This run uses the IHP SG13G2 PDK with a modified .lib file. The gates' delay, capacitance and power values were changed, so the results differ from those of the original IHP SG13G2. The other PDK files (.lef, .gds, wire RC) are unchanged.

File: src/rtl/abus_pkg.sv
// abus_pkg: encodings shared by every abus slave (FSM states and transfer direction).
package abus_pkg;

    typedef enum logic [1:0] {
        ST_IDLE = 2'd0,
        ST_WAIT = 2'd1,
        ST_RESP = 2'd2
    } abus_state_e;

    typedef enum logic {
        ABUS_READ  = 1'b0,
        ABUS_WRITE = 1'b1
    } abus_dir_e;

endpackage

File: src/rtl/abus_slave_decode.sv
// abus_slave_decode: combinational address window check and register index for abus slaves.
module abus_slave_decode
    import abus_pkg::*;
#(
    parameter int ADDR_WIDTH = 16,
    parameter int BASE_ADDR  = 0,
    parameter int NB_REGS    = 8,
    parameter int IDX_WIDTH  = 3
) (
    input  logic [ADDR_WIDTH-1:0] i_addr,
    output logic                  o_hit,
    output logic [IDX_WIDTH-1:0]  o_index
);

    // One extra bit so a window ending exactly at the top of the address space does not wrap.
    localparam logic [ADDR_WIDTH:0]   LP_LOW  = (ADDR_WIDTH+1)'(BASE_ADDR);
    localparam logic [ADDR_WIDTH:0]   LP_HIGH = (ADDR_WIDTH+1)'(BASE_ADDR + NB_REGS);
    localparam logic [ADDR_WIDTH-1:0] LP_BASE = ADDR_WIDTH'(BASE_ADDR);

    // Range check and offset from the window base.
    always_comb begin
        if (({1'b0, i_addr} >= LP_LOW) && ({1'b0, i_addr} < LP_HIGH)) begin
            o_hit   = 1'b1;
            o_index = IDX_WIDTH'(i_addr - LP_BASE);
        end else begin
            o_hit   = 1'b0;
            o_index = {IDX_WIDTH{1'b0}};
        end
    end

endmodule

File: src/rtl/abus_slave.sv
// abus_slave: register-file slave on the arbitrated abus with registered, single-strobe responses.
// Define ABUS_SLAVE_WAIT_EN to insert WAIT_STATES extra cycles; otherwise bus_sready follows accept by one cycle.
module abus_slave
    import abus_pkg::*;
#(
    parameter int ADDR_WIDTH  = 16,
    parameter int DATA_WIDTH  = 16,
    parameter int BASE_ADDR   = 0,
    parameter int NB_REGS     = 8,
    parameter int WAIT_STATES = 1
) (
    input  logic                                bus_clk,
    input  logic                                bus_rstb,
    input  logic                                bus_svalid,
    input  logic                                bus_swrite,
    input  logic [ADDR_WIDTH-1:0]               bus_saddress,
    input  logic [DATA_WIDTH-1:0]               bus_swdata,
    output logic                                bus_sready,
    output logic [DATA_WIDTH-1:0]               bus_srdata,
    output logic [$clog2(DATA_WIDTH+1)-1:0]     bus_sstrb,
    output logic [$clog2(DATA_WIDTH+1)-1:0]     bus_skeep,
    output logic [NB_REGS*DATA_WIDTH-1:0]       regs_q
);

    localparam int            CW        = $clog2(DATA_WIDTH + 1);
    localparam int            IDX_WIDTH = (NB_REGS > 1) ? $clog2(NB_REGS) : 1;
    localparam logic [CW-1:0] LP_FULL   = CW'(DATA_WIDTH);

    abus_state_e                        r_state;
    logic                               r_ready;
    logic [DATA_WIDTH-1:0]              r_rdata;
    logic [CW-1:0]                      r_strb;
    logic [CW-1:0]                      r_keep;
    logic [NB_REGS-1:0][DATA_WIDTH-1:0] r_regs;

    logic                               w_hit;
    logic [IDX_WIDTH-1:0]               w_index;
    logic                               w_enter_resp;
    logic                               w_rsp_write;
    logic [IDX_WIDTH-1:0]               w_rsp_idx;
    logic [DATA_WIDTH-1:0]              w_rsp_wdata;

`ifdef ABUS_SLAVE_WAIT_EN
    localparam bit         LP_NO_WAIT   = (WAIT_STATES == 0);
    localparam logic [3:0] LP_WAIT_LOAD = (WAIT_STATES > 0) ? 4'(WAIT_STATES - 1) : 4'd0;

    logic [3:0]            r_cnt;
    logic                  r_cap_write;
    logic [IDX_WIDTH-1:0]  r_cap_idx;
    logic [DATA_WIDTH-1:0] r_cap_wdata;
`endif

    abus_slave_decode #(
        .ADDR_WIDTH (ADDR_WIDTH),
        .BASE_ADDR  (BASE_ADDR),
        .NB_REGS    (NB_REGS),
        .IDX_WIDTH  (IDX_WIDTH)
    ) u_decode (
        .i_addr  (bus_saddress),
        .o_hit   (w_hit),
        .o_index (w_index)
    );

    // Decide whether this edge enters RESP and which request (live or captured) it serves.
    always_comb begin
        w_enter_resp = 1'b0;
        w_rsp_write  = (bus_swrite == ABUS_WRITE);
        w_rsp_idx    = w_index;
        w_rsp_wdata  = bus_swdata;
        case (r_state)
            ST_IDLE: begin
`ifdef ABUS_SLAVE_WAIT_EN
                w_enter_resp = bus_svalid && w_hit && LP_NO_WAIT;
`else
                w_enter_resp = bus_svalid && w_hit;
`endif
            end
`ifdef ABUS_SLAVE_WAIT_EN
            ST_WAIT: begin
                // A dropped request in the last wait cycle is an abort, not a response.
                w_enter_resp = bus_svalid && (r_cnt == 4'd0);
                w_rsp_write  = r_cap_write;
                w_rsp_idx    = r_cap_idx;
                w_rsp_wdata  = r_cap_wdata;
            end
`endif
            default: begin
                w_enter_resp = 1'b0;
            end
        endcase
    end

    // Transaction FSM, register file and registered response outputs.
    always_ff @(posedge bus_clk or negedge bus_rstb) begin
        if (!bus_rstb) begin
            r_state <= ST_IDLE;
            r_ready <= 1'b0;
            r_rdata <= {DATA_WIDTH{1'b0}};
            r_strb  <= {CW{1'b0}};
            r_keep  <= {CW{1'b0}};
            r_regs  <= {(NB_REGS*DATA_WIDTH){1'b0}};
`ifdef ABUS_SLAVE_WAIT_EN
            r_cnt       <= 4'd0;
            r_cap_write <= 1'b0;
            r_cap_idx   <= {IDX_WIDTH{1'b0}};
            r_cap_wdata <= {DATA_WIDTH{1'b0}};
`endif
        end else begin
            case (r_state)
                ST_IDLE: begin
                    if (bus_svalid && w_hit) begin
`ifdef ABUS_SLAVE_WAIT_EN
                        r_cap_write <= (bus_swrite == ABUS_WRITE);
                        r_cap_idx   <= w_index;
                        r_cap_wdata <= bus_swdata;
                        if (LP_NO_WAIT) begin
                            r_state <= ST_RESP;
                        end else begin
                            r_state <= ST_WAIT;
                            r_cnt   <= LP_WAIT_LOAD;
                        end
`else
                        r_state <= ST_RESP;
`endif
                    end else begin
                        r_state <= ST_IDLE;
                    end
                end
`ifdef ABUS_SLAVE_WAIT_EN
                ST_WAIT: begin
                    if (!bus_svalid) begin
                        r_state <= ST_IDLE;
                    end else if (r_cnt == 4'd0) begin
                        r_state <= ST_RESP;
                    end else begin
                        r_cnt <= r_cnt - 4'd1;
                    end
                end
`endif
                // Request still held by the master here is deliberately ignored.
                ST_RESP: begin
                    r_state <= ST_IDLE;
                end
                default: begin
                    r_state <= ST_IDLE;
                end
            endcase

            if (w_enter_resp) begin
                r_ready <= 1'b1;
                if (w_rsp_write) begin
                    r_regs[w_rsp_idx] <= w_rsp_wdata;
                    r_rdata           <= {DATA_WIDTH{1'b0}};
                    r_strb            <= {CW{1'b0}};
                    r_keep            <= LP_FULL;
                end else begin
                    r_rdata <= r_regs[w_rsp_idx];
                    r_strb  <= LP_FULL;
                    r_keep  <= {CW{1'b0}};
                end
            end else begin
                r_ready <= 1'b0;
                r_rdata <= {DATA_WIDTH{1'b0}};
                r_strb  <= {CW{1'b0}};
                r_keep  <= {CW{1'b0}};
            end
        end
    end

    assign bus_sready = r_ready;
    assign bus_srdata = r_rdata;
    assign bus_sstrb  = r_strb;
    assign bus_skeep  = r_keep;
    assign regs_q     = r_regs;

endmodule

File: config.mk
export PLATFORM = ihp-sg13g2
export DESIGN_NAME = abus_slave
export DESIGN_NICKNAME = d
export VERILOG_FILES = /design/src/rtl/abus_pkg.sv /design/src/rtl/abus_slave_decode.sv /design/src/rtl/abus_slave.sv
export SDC_FILE = /design/constraint.sdc
export NUM_CORES = 1
export LEC_CHECK = 0
export BUFFER_PORTS_ARGS = -buffer_cell sg13g2_buf_4
export CORE_MARGIN = 18
export CORE_UTILIZATION = 53
export DETAILED_ROUTE_END_ITERATION = 6
export LIB_FILES = /design/modified/sg13g2_stdcell_typ_1p20V_25C.lib
export PLACE_DENSITY = 0.81
export SLEW_MARGIN = 20
export SYNTH_ARGS = -nofsm -noshare
export SYNTH_HDL_FRONTEND = slang
export SYNTH_SLANG_ARGS = --single-unit
export TNS_END_PERCENT = 30
File: constraint.sdc
create_clock -name bus_clk -period 1.6 [get_ports bus_clk]
set_clock_uncertainty 0.15 [all_clocks]
set_input_delay 0.32 -clock bus_clk [delete_from_list [all_inputs] [get_ports bus_clk]]
set_output_delay 0.32 -clock bus_clk [all_outputs]
set_load 0.02 [all_outputs]
File: ihp-sg13g2_excerpts/config.mk
# Excerpt of ihp-sg13g2/config.mk
# A value set with ?= is a default, which the design's own settings replace.
export DONT_USE_CELLS += \
sg13g2_lgcp_1 \
sg13g2_sighold \
sg13g2_slgcp_1 \
sg13g2_dfrbp_2
export IO_PLACER_V ?= Metal2
export IO_PLACER_H ?= Metal3
export CORE_MARGIN ?= 17.5
export PLACE_DENSITY ?= 0.65
export MIN_ROUTING_LAYER    ?= Metal2
export MAX_ROUTING_LAYER    ?= Metal5
File: ihp-sg13g2_excerpts/tech.lef
# Excerpt of ihp-sg13g2/lef/sg13g2_tech.lef
LAYER Metal2
  TYPE ROUTING ;
  DIRECTION VERTICAL ;
  PITCH 0.48 ;
  WIDTH 0.20 ;
END Metal2
LAYER Metal3
  TYPE ROUTING ;
  DIRECTION HORIZONTAL ;
  PITCH 0.42 ;
  WIDTH 0.20 ;
END Metal3
LAYER Metal4
  TYPE ROUTING ;
  DIRECTION VERTICAL ;
  PITCH 0.48 ;
  WIDTH 0.20 ;
END Metal4
LAYER Metal5
  TYPE ROUTING ;
  DIRECTION HORIZONTAL ;
  PITCH 0.42 ;
  WIDTH 0.20 ;
END Metal5
# Excerpt of ihp-sg13g2/lef/sg13g2_stdcell.lef
SITE CoreSite
  CLASS CORE ;
  SIZE 0.48 BY 3.78 ;
END CoreSite
File: ihp-sg13g2_excerpts/setRC.tcl
# Excerpt of ihp-sg13g2/setRC.tcl
# kohm/um and pF/um, for estimates until the routed wires are extracted.
set_layer_rc -layer Metal2 -resistance 2.53519E-03 -capacitance 1.69121E-04
set_layer_rc -layer Metal3 -resistance 1.54329E-03 -capacitance 1.82832E-04
set_layer_rc -layer Metal4 -resistance 6.31424E-04 -capacitance 1.66454E-04
set_layer_rc -layer Metal5 -resistance 6.84051E-04 -capacitance 8.57431E-05
set_wire_rc -signal -resistance 2.07259E-03 -capacitance 1.73072E-04
set_wire_rc -clock -resistance 2.48603E-03 -capacitance 1.44812E-04
File: ihp-sg13g2_excerpts/modified/cells.lib
/* Modified .lib (not the original IHP SG13G2 values) */
/* Excerpt of the modified library that the flow read. Cells: for some kinds of gate, the type with
   the most total area after synthesis (run 1). It also covers part of the worst setup path after
   synthesis (run 1). Delay tables are given for some arcs of that path, cut to the rows and columns
   near its slews and loads. Of an arc's conditions, only those that set its delay on the path are
   kept. The other tables are samples, cut to their first index points. Everything else is left out.
   */
/* /design/modified/sg13g2_stdcell_typ_1p20V_25C.lib (modified) */
library (sg13g2_stdcell_typ_1p20V_25C) {
  delay_model : table_lookup;
  capacitive_load_unit (1,pf);
  leakage_power_unit : "1pW";
  time_unit : "1ns";
  voltage_unit : "1V";
  nom_voltage : 1.2;
  power_lut_template (POWER_7x7ds1) {
    variable_1 : input_transition_time;
    variable_2 : total_output_net_capacitance;
  }
  lu_table_template (TIMING_DELAY_7x7ds1) {
    variable_1 : input_net_transition;
    variable_2 : total_output_net_capacitance;
  }
  power_lut_template (passive_POWER_7x1ds1) {
    variable_1 : input_transition_time;
  }
  cell (sg13g2_a22oi_1) {
    area : 10.8486;
    cell_leakage_power : 154.14;
    pin (Y) {
      direction : "output";
      function : "!((A1*A2)+(B1*B2))";
      timing () {
        related_pin : "A1";
        timing_sense : negative_unate;
        timing_type : combinational;
        cell_rise (TIMING_DELAY_7x7ds1) {
          index_1 ("0.0186, 0.0966");
          index_2 ("0.001, 0.0234");
          values ( \
            "0.0410972, 0.141018", \
            "0.0623413, 0.166331" \
          );
        }
      }
      internal_power () {
        related_pin : "B2";
        rise_power (POWER_7x7ds1) {
          index_1 ("0.0186, 0.0966, 0.174");
          index_2 ("0.001, 0.0234");
          values ( \
            "0.00177469, 0.00194227", \
            "0.00159308, 0.0017872", \
            "0.00162902, 0.00177388" \
          );
        }
      }
    }
    pin (A1) {
      direction : "input";
      capacitance : 0.00282429;
    }
    pin (A2) {
      direction : "input";
      capacitance : 0.00281708;
    }
    pin (B1) {
      direction : "input";
      capacitance : 0.00276446;
    }
    pin (B2) {
      direction : "input";
      capacitance : 0.002744;
    }
  }
  cell (sg13g2_and4_1) {
    area : 14.5152;
    cell_leakage_power : 115.451;
    pin (X) {
      direction : "output";
      function : "(A*B*C*D)";
      timing () {
        related_pin : "A";
        timing_sense : positive_unate;
        timing_type : combinational;
        cell_rise (TIMING_DELAY_7x7ds1) {
          index_1 ("0.0186, 0.0966");
          index_2 ("0.001, 0.0234");
          values ( \
            "0.0785103, 0.135688", \
            "0.0992634, 0.156915" \
          );
        }
      }
    }
    pin (A) {
      direction : "input";
      capacitance : 0.00255935;
    }
    pin (B) {
      direction : "input";
      capacitance : 0.00269545;
    }
    pin (C) {
      direction : "input";
      capacitance : 0.00269049;
    }
    pin (D) {
      direction : "input";
      capacitance : 0.00269908;
    }
  }
  cell (sg13g2_buf_1) {
    area : 7.2576;
    cell_leakage_power : 101.492;
    pin (X) {
      direction : "output";
      function : "A";
    }
    pin (A) {
      direction : "input";
      capacitance : 0.00264817;
    }
  }
  cell (sg13g2_buf_4) {
    area : 14.5152;
    pin (X) {
      direction : "output";
      function : "A";
      timing () {
        related_pin : "A";
        timing_sense : positive_unate;
        timing_type : combinational;
        cell_fall (TIMING_DELAY_7x7ds1) {
          index_1 ("0.0186, 0.0966, 0.174");
          index_2 ("0.001, 0.0936");
          values ( \
            "0.0418379, 0.0848528", \
            "0.0668962, 0.110587", \
            "0.0834317, 0.12852" \
          );
        }
      }
    }
    pin (A) {
      direction : "input";
      capacitance : 0.00433152;
    }
  }
  cell (sg13g2_buf_8) {
    area : 23.5872;
    pin (X) {
      direction : "output";
      function : "A";
      timing () {
        related_pin : "A";
        timing_sense : positive_unate;
        timing_type : combinational;
        cell_rise (TIMING_DELAY_7x7ds1) {
          index_1 ("0.174, 0.3294, 0.6408");
          index_2 ("0.001, 0.1872");
          values ( \
            "0.0792449, 0.130152", \
            "0.103075, 0.156972", \
            "0.135932, 0.196232" \
          );
        }
      }
    }
    pin (A) {
      direction : "input";
      capacitance : 0.010022;
    }
  }
  cell (sg13g2_dfrbpq_1) {
    area : 48.9888;
    cell_leakage_power : 541.147;
    pin (Q) {
      direction : "output";
      function : "IQ";
      timing () {
        related_pin : "CLK";
        timing_sense : non_unate;
        timing_type : rising_edge;
        cell_rise (TIMING_DELAY_7x7ds1) {
          index_1 ("0.0186, 0.0966, 0.174");
          index_2 ("0.001, 0.0234, 0.039");
          values ( \
            "0.0890978, 0.126287, 0.150977", \
            "0.110513, 0.14803, 0.172786", \
            "0.125145, 0.162593, 0.187342" \
          );
        }
      }
    }
    pin (CLK) {
      direction : "input";
      capacitance : 0.00276968;
      internal_power () {
        rise_power (passive_POWER_7x1ds1) {
          index_1 ("0.0186, 0.0966");
          values ( \
            "0.00706995, 0.00682272" \
          );
        }
      }
    }
    pin (D) {
      direction : "input";
      capacitance : 0.00141962;
    }
    pin (RESET_B) {
      direction : "input";
      capacitance : 0.00508666;
    }
    ff (IQ,IQN) {
      clear : "RESET_B'";
      clocked_on : "CLK";
      next_state : "D";
    }
  }
  cell (sg13g2_inv_1) {
    area : 5.4432;
    cell_leakage_power : 68.6735;
    pin (Y) {
      direction : "output";
      function : "!(A)";
      timing () {
        related_pin : "A";
        timing_sense : negative_unate;
        timing_type : combinational;
        cell_rise (TIMING_DELAY_7x7ds1) {
          index_1 ("0.0186, 0.0966, 0.174");
          index_2 ("0.001, 0.0234");
          values ( \
            "0.0150122, 0.0619747", \
            "0.0290784, 0.0929867", \
            "0.0361053, 0.117552" \
          );
        }
      }
    }
    pin (A) {
      direction : "input";
      capacitance : 0.00364166;
    }
  }
  cell (sg13g2_mux2_1) {
    area : 18.144;
    cell_leakage_power : 268.51;
    pin (X) {
      direction : "output";
      function : "(!S*A0)+(S*A1)";
      timing () {
        related_pin : "S";
        timing_sense : negative_unate;
        timing_type : combinational;
        when : "(A0 * !A1)";
        cell_fall (TIMING_DELAY_7x7ds1) {
          index_1 ("0.0186, 0.0966, 0.174");
          index_2 ("0.001, 0.0234");
          values ( \
            "0.0803921, 0.118717", \
            "0.0997554, 0.138038", \
            "0.112094, 0.150309" \
          );
        }
      }
      internal_power () {
        related_pin : "S";
        rise_power (POWER_7x7ds1) {
          index_1 ("0.0186, 0.0966");
          index_2 ("0.001, 0.0234");
          values ( \
            "0.00807833, 0.00841706", \
            "0.00799703, 0.00831859" \
          );
        }
      }
    }
    pin (A0) {
      direction : "input";
      capacitance : 0.00314202;
    }
    pin (A1) {
      direction : "input";
      capacitance : 0.00325961;
    }
    pin (S) {
      direction : "input";
      capacitance : 0.00570685;
    }
  }
  cell (sg13g2_nand2_2) {
    area : 10.8864;
    pin (Y) {
      direction : "output";
      function : "!(A*B)";
      timing () {
        related_pin : "B";
        timing_sense : negative_unate;
        timing_type : combinational;
        cell_fall (TIMING_DELAY_7x7ds1) {
          index_1 ("0.0966, 0.174, 0.3294");
          index_2 ("0.001, 0.0468");
          values ( \
            "0.046458, 0.137824", \
            "0.0572883, 0.163379", \
            "0.0708245, 0.205336" \
          );
        }
      }
    }
    pin (A) {
      direction : "input";
      capacitance : 0.00575937;
    }
    pin (B) {
      direction : "input";
      capacitance : 0.00588452;
    }
  }
  cell (sg13g2_nand4_1) {
    area : 10.8864;
    cell_leakage_power : 93.4032;
    pin (Y) {
      direction : "output";
      function : "!(A*B*C*D)";
      timing () {
        related_pin : "C";
        timing_sense : negative_unate;
        timing_type : combinational;
        cell_fall (TIMING_DELAY_7x7ds1) {
          index_1 ("0.0966, 0.174, 0.3294");
          index_2 ("0.001, 0.0234");
          values ( \
            "0.0849204, 0.232553", \
            "0.099438, 0.253668", \
            "0.120882, 0.291593" \
          );
        }
      }
    }
    pin (A) {
      direction : "input";
      capacitance : 0.00295716;
    }
    pin (B) {
      direction : "input";
      capacitance : 0.00310065;
    }
    pin (C) {
      direction : "input";
      capacitance : 0.00311994;
    }
    pin (D) {
      direction : "input";
      capacitance : 0.00308932;
    }
  }
  cell (sg13g2_nor4_2) {
    area : 21.7728;
    cell_leakage_power : 117.726;
    pin (Y) {
      direction : "output";
      function : "!(A+B+C+D)";
      timing () {
        related_pin : "A";
        timing_sense : negative_unate;
        timing_type : combinational;
        cell_rise (TIMING_DELAY_7x7ds1) {
          index_1 ("0.0186, 0.0966, 0.174");
          index_2 ("0.001, 0.0468, 0.078");
          values ( \
            "0.0678344, 0.23553, 0.348001", \
            "0.0833626, 0.251393, 0.364269", \
            "0.0935215, 0.263309, 0.376313" \
          );
        }
      }
      timing () {
        related_pin : "D";
        timing_sense : negative_unate;
        timing_type : combinational;
        cell_rise (TIMING_DELAY_7x7ds1) {
          index_1 ("0.0186, 0.0966");
          index_2 ("0.001, 0.0468");
          values ( \
            "0.0379822, 0.207348", \
            "0.0527877, 0.222974" \
          );
        }
      }
    }
    pin (A) {
      direction : "input";
      capacitance : 0.00685307;
    }
    pin (B) {
      direction : "input";
      capacitance : 0.00680342;
    }
    pin (C) {
      direction : "input";
      capacitance : 0.00674975;
    }
    pin (D) {
      direction : "input";
      capacitance : 0.00658542;
    }
  }
  cell (sg13g2_or2_1) {
    area : 9.072;
    cell_leakage_power : 135.576;
    pin (X) {
      direction : "output";
      function : "(A+B)";
      timing () {
        related_pin : "A";
        timing_sense : positive_unate;
        timing_type : combinational;
        cell_rise (TIMING_DELAY_7x7ds1) {
          index_1 ("0.0186, 0.0966, 0.174");
          index_2 ("0.001, 0.0234, 0.039");
          values ( \
            "0.028747, 0.0623939, 0.0845447", \
            "0.0477005, 0.0816143, 0.103792", \
            "0.0599235, 0.0942806, 0.116438" \
          );
        }
      }
    }
    pin (A) {
      direction : "input";
      capacitance : 0.00246875;
    }
    pin (B) {
      direction : "input";
      capacitance : 0.00229712;
    }
  }
  cell (sg13g2_tielo) {
    area : 7.2576;
    cell_leakage_power : 34.7088;
    pin (L_LO) {
      direction : "output";
      function : "0";
    }
  }
}
Results with the modified .lib:
==> After elaboration in Yosys (flattened, before gate mapping) <==
Cells that the tools add are included.
{ "op_classes": {"n_lt_le_gt_ge": 3, "muxes": 17, "reduce_logical": 4} }
{ "ops": {"columns": ["operator", "n"], "rows": [
  ["128-bit bitwise mux", 1],
  ["16-bit 2-to-1 mux", 4],
  ["16-bit binary-select mux with 3-bit select", 1],
  ["16-bit demux with 3-bit select", 1],
  ["5-bit 2-to-1 mux", 4],
  ["16-bit by 4-bit less-than comparator with 1-bit output (second input constant)", 1],
  ["3-bit by 4-bit less-than comparator with 1-bit output (second input constant)", 1],
  ["2-bit 2-to-1 mux", 2],
  ["3-bit by 1-bit >= comparator with 1-bit output (second input constant)", 1],
  ["1-bit 2-to-1 mux", 3],
  ["3-bit 2-to-1 mux", 1],
  ["1-bit logical AND", 2],
  ["2-bit logical NOT", 1],
  ["2-bit AND reduction", 1]
]} }
{ "word_totals": {"wordCells": 37, "in_bits": 36, "regBits": 157} }

==> Depth between registers and ports, before layout <==
Gate-level depths: netlist (run 1).
{ "depth": {"word_depth": 7, "ltp_mapped": 9, "mapped_depth_nobuf": 6} }

==> Hierarchy <==
A second synthesis (run 1) with hierarchy kept.
{ "hier_totals": {"cells_unflattened": 491, "area_unflattened_um2": 12117.7} }
{ "modules_own_cells": {"columns": ["mod", "area_per_inst_um2", "n_inst", "cells_each", "seq_area_each_um2"], "rows": [
  ["abus_slave", 11976.1, 1, 479, 7201.4],
  ["abus_slave_decode", 141.5, 1, 12, 0.0]
]} }

==> Least setup slack after synthesis (run 1) <==
No wires, ideal clock.
{ "synth_timing": {"kind": "input-to-reg", "start": "input port bus_saddress[6]", "end": "register r_regs, in the netlist regs_q[53]", "n_path_buf": 2, "path_stages": 8, "t_required_ps": 1383, "arrival_ps": 1192, "setup_slack_ps": 191, "setup_ps": 67, "cell_sequence": "nor4_2 > nand4_1 > buf_4 > nor4_2 > nand2_2 > nor4_2 > buf_8 > mux2_1"} }
{ "synth_between": {"elab_chain_len": 7, "elab_cells_between_ends": 12, "cone_classes": "3 x order compare; 6 x mux; 3 x reduce/logical"} }
{ "synth_rtl": {"columns": ["element", "line", "source"], "rows": [
  ["start, declared", "abus_slave.sv:16", "input logic [ADDR_WIDTH-1:0] bus_saddress,"],
  ["16-bit by 4-bit less-than comparator with 1-bit output *", "abus_slave_decode.sv:22", "if (({1'b0, i_addr} >= LP_LOW) && ({1'b0, i_addr} < LP_HIGH)) begin"],
  ["3-bit 2-to-1 mux", "abus_slave_decode.sv:22", null],
  ["3-bit by 4-bit less-than comparator with 1-bit output (not written as such) / 3-bit by 1-bit >= comparator with 1-bit output (equally long branches)", "abus_slave.sv:152", "r_regs[w_rsp_idx] <= w_rsp_wdata;"],
  ["1-bit logical AND (not written as such)", "abus_slave.sv:152", null],
  ["16-bit 2-to-1 mux (not written as such)", "abus_slave.sv:152", null],
  ["16-bit demux with 3-bit select", "abus_slave.sv:152", null],
  ["128-bit bitwise mux", "abus_slave.sv:152", null],
  ["end signal, assigned", "abus_slave.sv:101", "r_regs <= {(NB_REGS*DATA_WIDTH){1'b0}};"],
  ["end signal, assigned by index", "abus_slave.sv:152", null],
  ["end, declared", "abus_slave.sv:34", "logic [NB_REGS-1:0][DATA_WIDTH-1:0] r_regs;"]
]} }
Mark *: on every way between the ends. The rest lies on a longest branch, timed or not.
A chain may end at the register's enable or synchronous reset.

==> Worst setup path in the final report (run 1) <==
{ "layout_timing": {"start": "input port bus_saddress[9]", "end": "register r_regs, in the netlist regs_q[111]"} }
The elaborated chain is that of the path after synthesis.

==> The excerpt's cells in the synthesized netlist (run 1) <==
{ "synth_cell_usage": {"columns": ["cell", "n", "area_um2"], "rows": [
  ["dfrbpq_1", 147, 7201.4],
  ["mux2_1", 122, 2213.6],
  ["a22oi_1", 64, 694.3],
  ["buf_1", 44, 319.3],
  ["or2_1", 16, 145.2],
  ["nor4_2", 4, 87.1],
  ["and4_1", 3, 43.5],
  ["buf_4", 3, 43.5],
  ["nand4_1", 4, 43.5],
  ["inv_1", 5, 27.2],
  ["buf_8", 1, 23.6],
  ["nand2_2", 1, 10.9],
  ["tielo", 1, 7.3],
  ["types not in the excerpt (12)", 70, 691.3],
  ["all cells", 485, 11551.7]
]} }

==> Slew, load and delay along the worst setup path after synthesis (run 1) <==
No wires, ideal clock.
{ "synth_launch": {"kind": "input-to-reg", "port_arrival_ns": 0.3200} }
{ "synth_arcs": {"columns": ["cell", "pins", "edges", "input_transition_ns", "output_load_pF", "cell_delay_ns", "t_out_ns"], "rows": [
  ["nor4_2", "A->Y", "fall->rise", 0.0000, 0.0184, 0.1277, 0.4477],
  ["nand4_1", "C->Y", "rise->fall", 0.1295, 0.0042, 0.1122, 0.5599],
  ["buf_4", "A->X", "fall->fall", 0.0745, 0.0221, 0.0697, 0.6296],
  ["nor4_2", "D->Y", "fall->rise", 0.0224, 0.0116, 0.0780, 0.7076],
  ["nand2_2", "B->Y", "rise->fall", 0.0972, 0.0194, 0.0832, 0.7908],
  ["nor4_2", "D->Y", "fall->rise", 0.0606, 0.0447, 0.2079, 0.9987],
  ["buf_8", "A->X", "rise->rise", 0.2599, 0.0576, 0.1084, 1.1071],
  ["mux2_1", "S->X", "rise->fall", 0.0343, 0.0014, 0.0850, 1.1922]
]} }
{ "synth_path_end": {"arrival_ns": 1.1922, "t_required_ns": 1.3832, "setup_slack_ns": 0.1911} }

Results with the modified .lib:
==> flow_summary.json, run 1 <==
{
  "status": "finished, violations left",
  "violations": "max-fanout violations",
  "grt_pass1_vias": 5276,
  "rsz0062_at_grt": "no",
  "grt_start_max_net_pins": 17,
  "synth_area_leader_cell": "dfrbpq_1",
  "fin_area_sq_um": 16000,
  "post_dp_cell_area_sq_um": 14300,
  "drv_cap": 0,
  "row_count": 38,
  "nets": 773,
  "yosysMostFrequentCell": "dfrbpq_1",
  "multi_input_area_sq_um": 3850,
  "hold_class": "in2reg",
  "grt.overflow.total": 0,
  "synth_top_area_frac": 0.623,
  "ys_types": 25,
  "register_area_sq_um": 7200,
  "ys_warn_count": 1,
  "leakagePower_uw": 0.386,
  "drive_above_1_share": 0.373,
  "hold_viol_final": 0,
  "max_freq_mhz": 775,
  "r2r_slack_ns": 0.50,
  "ir_drop_mv": 5.81,
  "start_util": 0.546,
  "period_share": 0.807,
  "power_density_nw_per_um2": 412,
  "vias": 4896,
  "drv_fanout": 1,
  "viasPerCell": 6.55,
  "ys_seq_area_frac": 0.623,
  "ys.flop_type": "dfrbpq_1",
  "grt_usage": 0.115,
  "htree_levels": 5,
  "fin_setup_tns_ns": 0,
  "core_sq_um": 21200,
  "wl_per_cell_um": 38.7,
  "synthesis.instances": 485,
  "fp.dieH_um": 184,
  "clock_sinks": 147,
  "clkLatencyLatePin_ns": 0.24,
  "pre_cts_slack_ns": 0.0871,
  "cp.arrival_ns": 1.32,
  "syn_area_sq_um": 11600,
  "start_kind": "input port",
  "cts_resized": 0,
  "postCtsSetupRepairBufs": 0,
  "drc": 0,
  "die_w_um": 184,
  "ys_ff_latch": 147,
  "crit_path_end_kind": "flip-flop",
  "numPortBuffers": 182,
  "antenna_left": 0,
  "taps": 0,
  "numCtsBuffers": 49,
  "slew_violations": 0,
  "synthTopCellsByArea": "dfrbpq_1 (62%), mux2_1 (19%), a22oi_1 (6.0%), buf_1 (2.8%), a21oi_1 (2.5%)",
  "wl_mm": 29.0,
  "antenna_found_initial": 0,
  "area_growth_pct": 38.2,
  "ios": 191,
  "dp_hpwl_mm": 21.8,
  "die_area_sq_um": 33700,
  "firstDrtPassIters": 4,
  "cts_tree": "done",
  "period_needed_ns": 1.29,
  "gp_congestion": 0.569,
  "drt_iter0_markers": 292,
  "cts.hold.buffers_added": 0,
  "root_buffer": "buf_8",
  "synth.avg_cell_area_sq_um": 23.8,
  "fillers": 798,
  "cts_buffer_depth": 3,
  "tightest_slew_ns": 0.219,
  "n_antenna_cell": 0,
  "layout_setup_ws_ns": 0.309,
  "slew-limit-headroom": 0.913,
  "critPathRequiredTime_ns": 1.63,
  "crit_fanout": 8,
  "setup_viol": 0,
  "cts.clk_slew.worst_paths_ns": 0.02,
  "synth_common_cells": "dfrbpq_1 (147), mux2_1 (122), a22oi_1 (64), buf_1 (44), a21oi_1 (32)",
  "crit_type": "in2reg",
  "grt_pass1_wl_mm": 43.0
}
path summary, 6_finish.rpt:
path / cells after the start / startpoint / end
worst max-delay path: 8 / bus_saddress[9] / regs_q[111]$_DFFE_PN0P_
worst min-delay path: 2 / bus_swrite / bus_sstrb[4]$_DFF_PN0_
worst max register to register: 7 / r_state[1]$_DFF_PN0_ / bus_srdata[0]$_DFF_PN0_
worst min register to register: 1 / regs_q[107]$_DFFE_PN0P_ / regs_q[107]$_DFFE_PN0P_
max in group asynchronous: 4 / bus_rstb / regs_q[88]$_DFFE_PN0P_
min in group asynchronous: 2 / bus_rstb / regs_q[80]$_DFFE_PN0P_
cell type report:
cell class                 count  share of cell area
clock buffer                  62               0.102
inverter                       5             0.00170
sequential                   147               0.451
timing repair buffer         251               0.201
multi-input combinational    275               0.241
tie                            8             0.00364
sequential cells by signal, indices dropped and copies added, names as in the netlist:
register    flops
bus_skeep       1
bus_srdata     16
bus_sstrb       1
r_state         1
regs_q        128
metrics by stage:
stage / cells / hold WS, ns / util / power (uW)
3_3_place_gp: 686 / 0.0302 / 0.678 / 3340
4_1_cts: 748 / 0.0227 / 0.754 / 6600
2_1_floorplan: 492 / 0.0524 / - / 3250
5_1_grt: 748 / 0.0202 / 0.754 / 6800
3_5_place_dp: 686 / 0.0313 / 0.678 / 3350
6_report: 748 / 0.0303 / 0.754 / 6580
power by group:
part,switching (uW),internal [uW]
clock network,1380,1870
logic,109,33.1
registers,0.322,3190
routing by layer:
metal   wire length, um  vias to the layer above  global-route usage
Metal1                -                     2397                   -
Metal4              954                        5             0.00160
Metal3            13500                      142               0.189
Metal5               63                        -                   0
Metal2            14400                     2352               0.279
critical path, cell delays in order:
cell and delay [ns]:
buf_4 0.04, nor2_1 0.12, nand4_1 0.19, nor4_2 0.11
nor2b_1 0.13, nand3_1 0.12, buf_1 0.17, mux2_1 0.10
placed cells by master (no fill, tap or decap), drive strengths merged:
master | synthesis | final
dfrbpq | 147 | 147
inv | 5 | 5
nor4 | 4 | 4
nand3 | 1 | 1
nand3b | 1 | 1
or2 | 16 | 16
a22oi | 64 | 64
mux2 | 128 | 128
nor2 | 9 | 9
a21oi | 32 | 32
nand4 | 4 | 4
buf | 57 | 313
nand2 | 3 | 3
nor2b | 2 | 2
and4 | 3 | 3
nor3 | 3 | 3
and2 | 1 | 1
tielo | 1 | 8
nand2b | 4 | 4
cell families after synthesis:
logic type,Yosys count,share of synthesized area
AO/OA/AOI/OAI,96,0.0852
buffers and inverters,62,0.0429
flip-flops,147,0.623
multiplexers,128,0.202
other,1,0.000628
AND/OR/NAND/NOR,51,0.0459
Power figures use the tool's default switching activity.
==> run 2: changes to the inputs <==
Settings changed: ABC_AREA set to 1, CORE_UTILIZATION 53 to 54.
Clock period 1.6 ns to 1.3 ns, I/O delays scaled along.
Results with the modified .lib:
==> run 2 against run 1 <==
Against the previous run:
- the flow still finishes with violations (max-fanout violations)
- sequential power up 23%
- hold slack worse by 0.019 ns
- flip-flop and latch count unchanged
- count of clock-buffer cells in the layout unchanged
- cell count up 47%
- routed wire length up 16%
- utilization down 2.3 points
- setup slack worse by 0.12 ns
- global-route usage up 0.66 points
- via count up 34%
- cell area up 11%
- critical path type unchanged
- largest power group unchanged
==> flow_summary.json, run 2 <==
{
  "layout_setup_ws_ns": 0.187,
  "core_sq_um": 24300,
  "hold_end": "r_state[1]$_DFF_PN0_",
  "cts_tree": "done",
  "synth_common_cells": "o21ai_1 (162), dfrbpq_1 (147), nand2_2 (105), nand2_1 (86), inv_1 (73)",
  "cts_resized": 0,
  "antenna_found_initial": 0,
  "critPathRequiredTime_ns": 1.33,
  "power_density_nw_per_um2": 462,
  "ys.flop_type": "dfrbpq_1",
  "fp.dieH_um": 193,
  "dp.cells": 1035,
  "crit_type": "in2reg",
  "drt_iter0_markers": 499,
  "grt.overflow.total": 0,
  "power.total_uw": 8200,
  "wl_per_cell_um": 30.5,
  "clkLatencyLatePin_ns": 0.25,
  "synth_comb_area_leader": "simple AND/OR/NAND/NOR gates",
  "fin_area_sq_um": 17700,
  "die_area_sq_um": 37200,
  "antenna_left": 0,
  "numPortBuffers": 182,
  "cts.clk_slew.worst_paths_ns": 0.02,
  "synth_top_area_frac": 0.541,
  "slew-limit-headroom": 0.908,
  "ys_types": 21,
  "post_dp_cell_area_sq_um": 16100,
  "instances_no_fill": 1099,
  "numCtsBuffers": 49,
  "violations": "max-fanout violations",
  "firstDrtPassIters": 4,
  "drc": 0,
  "grt_usage": 0.122,
  "gp_congestion": 0.545,
  "nets": 1124,
  "r2r_end": "regs_q[63]$_DFFE_PN0P_",
  "syn_area_sq_um": 13300,
  "synth-compound-area-share": 0.137,
  "leakagePower_uw": 0.437,
  "drv_cap": 0,
  "area_growth_pct": 33.2,
  "synth.avg_cell_area_sq_um": 16.8,
  "slew_violations": 0,
  "synthTopCellsByArea": "dfrbpq_1 (54%), o21ai_1 (11%), nand2_2 (8.6%), nand2_1 (4.7%), buf_8 (4.4%)",
  "mostFrequentLayoutCells": "buf_4 (193), o21ai_1 (162), dfrbpq_1 (147), nand2_2 (105), nand2_1 (86)",
  "postCtsSetupRepairBufs": 0,
  "htree_levels": 5,
  "r2r_start": "r_state[1]$_DFF_PN0_",
  "rr_worst_depth": 7,
  "period_share": 0.856,
  "period_needed_ns": 1.11,
  "viasPerCell": 5.96,
  "rsz0062_at_grt": "no",
  "ys_seq_area_frac": 0.541,
  "pre_cts_slack_ns": 0.0715,
  "max_freq_mhz": 898,
  "start_kind": "input port",
  "yosysMostFrequentCell": "o21ai_1",
  "cts_buffer_depth": 3,
  "synth.area.mux_share": 0,
  "grt_pass1_wl_mm": 50.2,
  "vias": 6553,
  "crit_path_end_kind": "flip-flop",
  "wl_mm": 33.5,
  "tightest_slew_ns": 0.231,
  "ir_drop_mv": 12.9,
  "grt_start_max_net_pins": 17,
  "largest_reg_flops": 128,
  "die_w_um": 193,
  "synth_area_leader_cell": "dfrbpq_1",
  "setup_viol": 0,
  "fillers": 1062,
  "crit_fanout": 8,
  "n_antenna_cell": 0,
  "status": "finished, violations left",
  "start_util": 0.549,
  "clock_sinks": 147,
  "grt_pass1_vias": 6542,
  "hold_viol_final": 0,
  "synthXorXnorAreaFrac": 0,
  "row_count": 41,
  "ios": 191,
  "whs_path_depth": 1,
  "drive_above_1_share": 0.360,
  "fin_setup_tns_ns": 0,
  "root_buffer": "buf_8",
  "ys_ff_latch": 147,
  "r2r_slack_ns": 0.42,
  "ys_warn_count": 1,
  "synthesis.instances": 791,
  "dp_hpwl_mm": 26.1,
  "hp-start": "r_state[1]$_DFF_PN0_",
  "final_common_cell": "buf_4",
  "taps": 0,
  "drv_fanout": 1,
  "hold_class": "reg2reg",
  "synthSimpleGateAreaFrac": 0.220,
  "cp.arrival_ns": 1.14
}
-- run 2: through the flow --
step / util / hold WS [ns]
6_report: 0.731 / 0.0116
2_1_floorplan: - / 0.0291
3_5_place_dp: 0.663 / 0.00529
4_1_cts: 0.731 / 0.00265
5_1_grt: 0.731 / 0.000108
3_3_place_gp: 0.663 / 0.00353
-- run 2: kinds of logic after synthesis --
kind of cell | Yosys count
AOI/OAI and AO/OA | 194
buffers and inverters | 137
and+or+nand+nor | 312
DFF | 147
other | 1
-- run 2: routing by layer --
layer,share of wire,GRT usage,routed length [um]
Metal4,0.045,0.00649,1510
Metal2,0.52,0.310,17600
Metal3,0.43,0.184,14400
Metal5,0.00030,0,10
-- run 2: area by class of cell --
class	instances	area [sq um]	area share
tie	8	58.1	0.00327
sequential	147	7200	0.406
multi-input combinational	506	4750	0.268
timing repair buffer	303	3700	0.209
inverter	73	397	0.0224
clock buffer	62	1620	0.0915
-- run 2: critical path, cell delays in order --
cell,delay (ns)
dlygate4sd3_1,0.24
buf_4,0.05
inv_1,0.03
nor3_2,0.08
nor2b_2,0.12
nand3_1,0.09
buf_4,0.09
buf_1,0.11
nand2_1,0.05
o21ai_1,0.02
-- run 2: power by group --
part	internal (uW)	total [uW]	switching (uW)
clock	2300	4050	1750
sequential	3930	3930	0.439
combinational	48.7	223	174
-- run 2: worst max-delay path by stage --
stage                                 from                  endpoint
after global placement    bus_saddress[10]  bus_srdata[12]$_DFF_PN0_
after CTS                       bus_svalid    regs_q[80]$_DFFE_PN0P_
final                           bus_svalid    regs_q[63]$_DFFE_PN0P_
after floorplan           bus_saddress[10]   regs_q[100]$_DFFE_PN0P_
after detailed placement  bus_saddress[10]    regs_q[80]$_DFFE_PN0P_
after global routing            bus_svalid    regs_q[88]$_DFFE_PN0P_
-- run 2: timing repair --
item	CTS	global route
endpoints found under the setup margin	0	0
hold buffers	2	0
endpoints found under the hold margin	3	0
==> run 3: changes to the inputs <==
Settings changed: CORE_UTILIZATION 54 to 55, PLACE_DENSITY 0.81 to 0.82, SYNTH_HIERARCHICAL set to 1.
Results with the modified .lib:
==> run 3 against run 2 <==
Against the previous run:
- the run still ends with max-fanout violations unresolved
- cell count up 8.9%
- power decreased by 0.61%
- synthesized area up 0.23%
==> flow_summary.json, run 3 <==
{
  "period_share": 0.865,
  "cp_slowest_stage_delay_ns": 0.15,
  "multi_input_area_sq_um": 4540,
  "grt_pass1_wl_mm": 51.0,
  "post_dp_cell_area_sq_um": 16500,
  "setup_viol": 0,
  "r2r_start": "r_state[1]$_DFF_PN0_",
  "ir_drop_mv": 9.08,
  "grt_pass1_vias": 6928,
  "pre_cts_slack_ns": -0.0476,
  "crit_fanout": 8,
  "cts_buffer_depth": 3,
  "syn_area_sq_um": 13300,
  "crit_path_end_kind": "flip-flop",
  "grt_usage": 0.123,
  "layout_setup_ws_ns": 0.175,
  "r2r_end": "regs_q[12]$_DFFE_PN0P_",
  "numPortBuffers": 182,
  "ys.flop_type": "dfrbpq_1",
  "synthesis.instances": 879,
  "intPower_uw": 6270,
  "n_antenna_cell": 0,
  "rsz0062_at_grt": "no",
  "htree_levels": 5,
  "ys_ff_latch": 147,
  "rr_worst_depth": 6,
  "firstDrtPassIters": 5,
  "p_switching_uw": 1880,
  "clkLatencyLatePin_ns": 0.25,
  "antenna_left": 0,
  "synthTopCellsByArea": "dfrbpq_1 (54%), o21ai_1 (8.7%), nand2_1 (8.2%), nor3_1 (6.9%), nor2_1 (5.3%)",
  "path_depth": 12,
  "period_needed_ns": 1.12,
  "critical_path_buf_inv_count": 4,
  "area_growth_pct": 35.8,
  "die_area_sq_um": 36800,
  "path_delay_family": "simple AND/OR/NAND/NOR gates",
  "clock_sinks": 147,
  "wl_mm": 33.8,
  "register_area_sq_um": 7200,
  "postCtsSetupRepairBufs": 0,
  "yosysMostFrequentCell": "nand2_1",
  "antenna_found_initial": 0,
  "ys_types": 20,
  "setup.worst_path.end": "regs_q[12]$_DFFE_PN0P_",
  "power_density_nw_per_um2": 450,
  "taps": 0,
  "wl_per_cell_um": 28.2,
  "synth.avg_cell_area_sq_um": 15.2,
  "ios": 191,
  "numCtsBuffers": 49,
  "cts_tree": "done",
  "power_frac_clock": 0.495,
  "tightest_slew_ns": 0.185,
  "mostFrequentLayoutCells": "buf_4 (200), nand2_1 (151), dfrbpq_1 (147), o21ai_1 (128), inv_1 (120)",
  "synth_top_area_frac": 0.540,
  "core_sq_um": 23400,
  "largest_reg_flops": 128,
  "grt_start_max_net_pins": 17,
  "path_cells": "buf_4, nor2_2, nand3_1, buf_1, nor2_1, nand2_2, nor3_2, nand3b_1, buf_4, buf_2, nand2_1, o21ai_1",
  "critPathLaunch": "bus_saddress[4]",
  "violations": "max-fanout violations",
  "drt_iter0_markers": 460,
  "leakagePower_uw": 0.404,
  "synth_common_cells": "nand2_1 (151), dfrbpq_1 (147), o21ai_1 (128), inv_1 (120), nor3_1 (101)",
  "cts.clk_slew.worst_paths_ns": 0.02,
  "synth_area_leader_cell": "dfrbpq_1",
  "row_count": 40,
  "start_util": 0.569,
  "hp-start": "regs_q[110]$_DFFE_PN0P_",
  "slew-limit-headroom": 0.926,
  "final_common_cell": "buf_4",
  "dp_hpwl_mm": 25.5,
  "max_freq_mhz": 889,
  "cp.arrival_ns": 1.15,
  "nets": 1222,
  "drive_above_1_share": 0.277,
  "root_buffer": "buf_8",
  "fp.dieH_um": 192,
  "start_kind": "input port",
  "grt.overflow.total": 0,
  "ys_warn_count": 4,
  "hold_viol_final": 0,
  "die_w_um": 192,
  "vias": 6937,
  "status": "finished, violations left",
  "viasPerCell": 5.80,
  "final_util": 0.773,
  "critPathRequiredTime_ns": 1.33,
  "r2r_slack_ns": 0.46,
  "power_frac_comb": 0.023,
  "fin_setup_tns_ns": 0,
  "drv_fanout": 1,
  "ys_seq_area_frac": 0.540,
  "drv_cap": 0,
  "slew_violations": 0,
  "cp_slowest_cell": "nor3_2",
  "seqPwrFrac": 0.482,
  "fillers": 900,
  "drc": 0,
  "fin_area_sq_um": 18100,
  "power.total_uw": 8150,
  "crit_type": "in2reg",
  "swShare": 0.231,
  "path_common_cell": "buf_4",
  "gp_congestion": 0.524,
  "hold_class": "reg2reg"
}
## run 3: cell types whose count changed after synthesis, sizes merged, moves of 2 or more
cell,previous run,this run
inv,73,121
or2,0,3
nor2,29,101
nor2b,42,32
nor3,5,102
a21o,16,0
a21oi,16,0
o21ai,162,128
nor4,31,0
nand3b,0,6
buf,64,67
nand3,13,3
nand2,191,166
nand2b,0,2
## run 3: final cells by class
class	instances	share of cell area
tie	8	0.00320
timing repair buffer	316	0.223
inverter	121	0.0364
multi-input combinational	543	0.250
clock buffer	62	0.0895
sequential	147	0.397
## run 3: worst min-delay path by stage
stage	slack (ns)	endpoint	cells past startpoint
floorplan	0.04	regs_q[124]$_DFFE_PN0P_	2
global placement	0.02	regs_q[110]$_DFFE_PN0P_	2
detailed placement	0.02	r_state[1]$_DFF_PN0_	1
CTS	0.02	r_state[1]$_DFF_PN0_	1
global route	0.03	regs_q[110]$_DFFE_PN0P_	2
finish	0.02	regs_q[110]$_DFFE_PN0P_	2
## run 3: cell families (layout without fill, tap and decap cells)
family | count (synthesis) | after routing | synth area share
flip-flops | 147 | 147 | 0.540
buffers and inverters | 188 | 499 | 0.120
other | 1 | 8 | 0.000544
AO/OA/AOI/OAI | 128 | 128 | 0.0870
AND/OR/NAND/NOR | 415 | 415 | 0.253
## run 3: tightest hold or removal path, delay by kind of cell, from the launching register on
kind | cells | cell delay (ns)
flops | 1 | 0.11
compound gates | 1 | 0.02
simple gates | 1 | 0.03
## run 3: stage by stage
step	hold slack (ns)	std cells
3_3_place_gp	0.0172	1133
6_report	0.0211	1197
4_1_cts	0.0221	1197
5_1_grt	0.0292	1197
3_5_place_dp	0.0189	1133
2_1_floorplan	0.0395	886
## run 3: power groups by stage
stage / Clock (uW) / Combinational (uW) / Sequential, uW
after global placement: 0 / 176 / 3950
after floorplan: 0 / 46.5 / 3950
after CTS: 4020 / 184 / 3930
final: 4030 / 186 / 3930
after detailed placement: 0 / 180 / 3950
after global routing: 4230 / 203 / 3930
## run 3: metal layers
layer	global-route usage	vias to the layer above	wire (um)
Metal5	0	-	15
Metal4	0.000607	2	1550
Metal3	0.200	261	15500
Metal2	0.304	3188	16800
Metal1	-	3486	-
## run 3: repair_timing
item                                    4_1_cts  5_1_grt
hold buffers                                  2        0
hold endpoints to repair                      4        0
resized for setup                             0        0
endpoints found under the setup margin        0        0
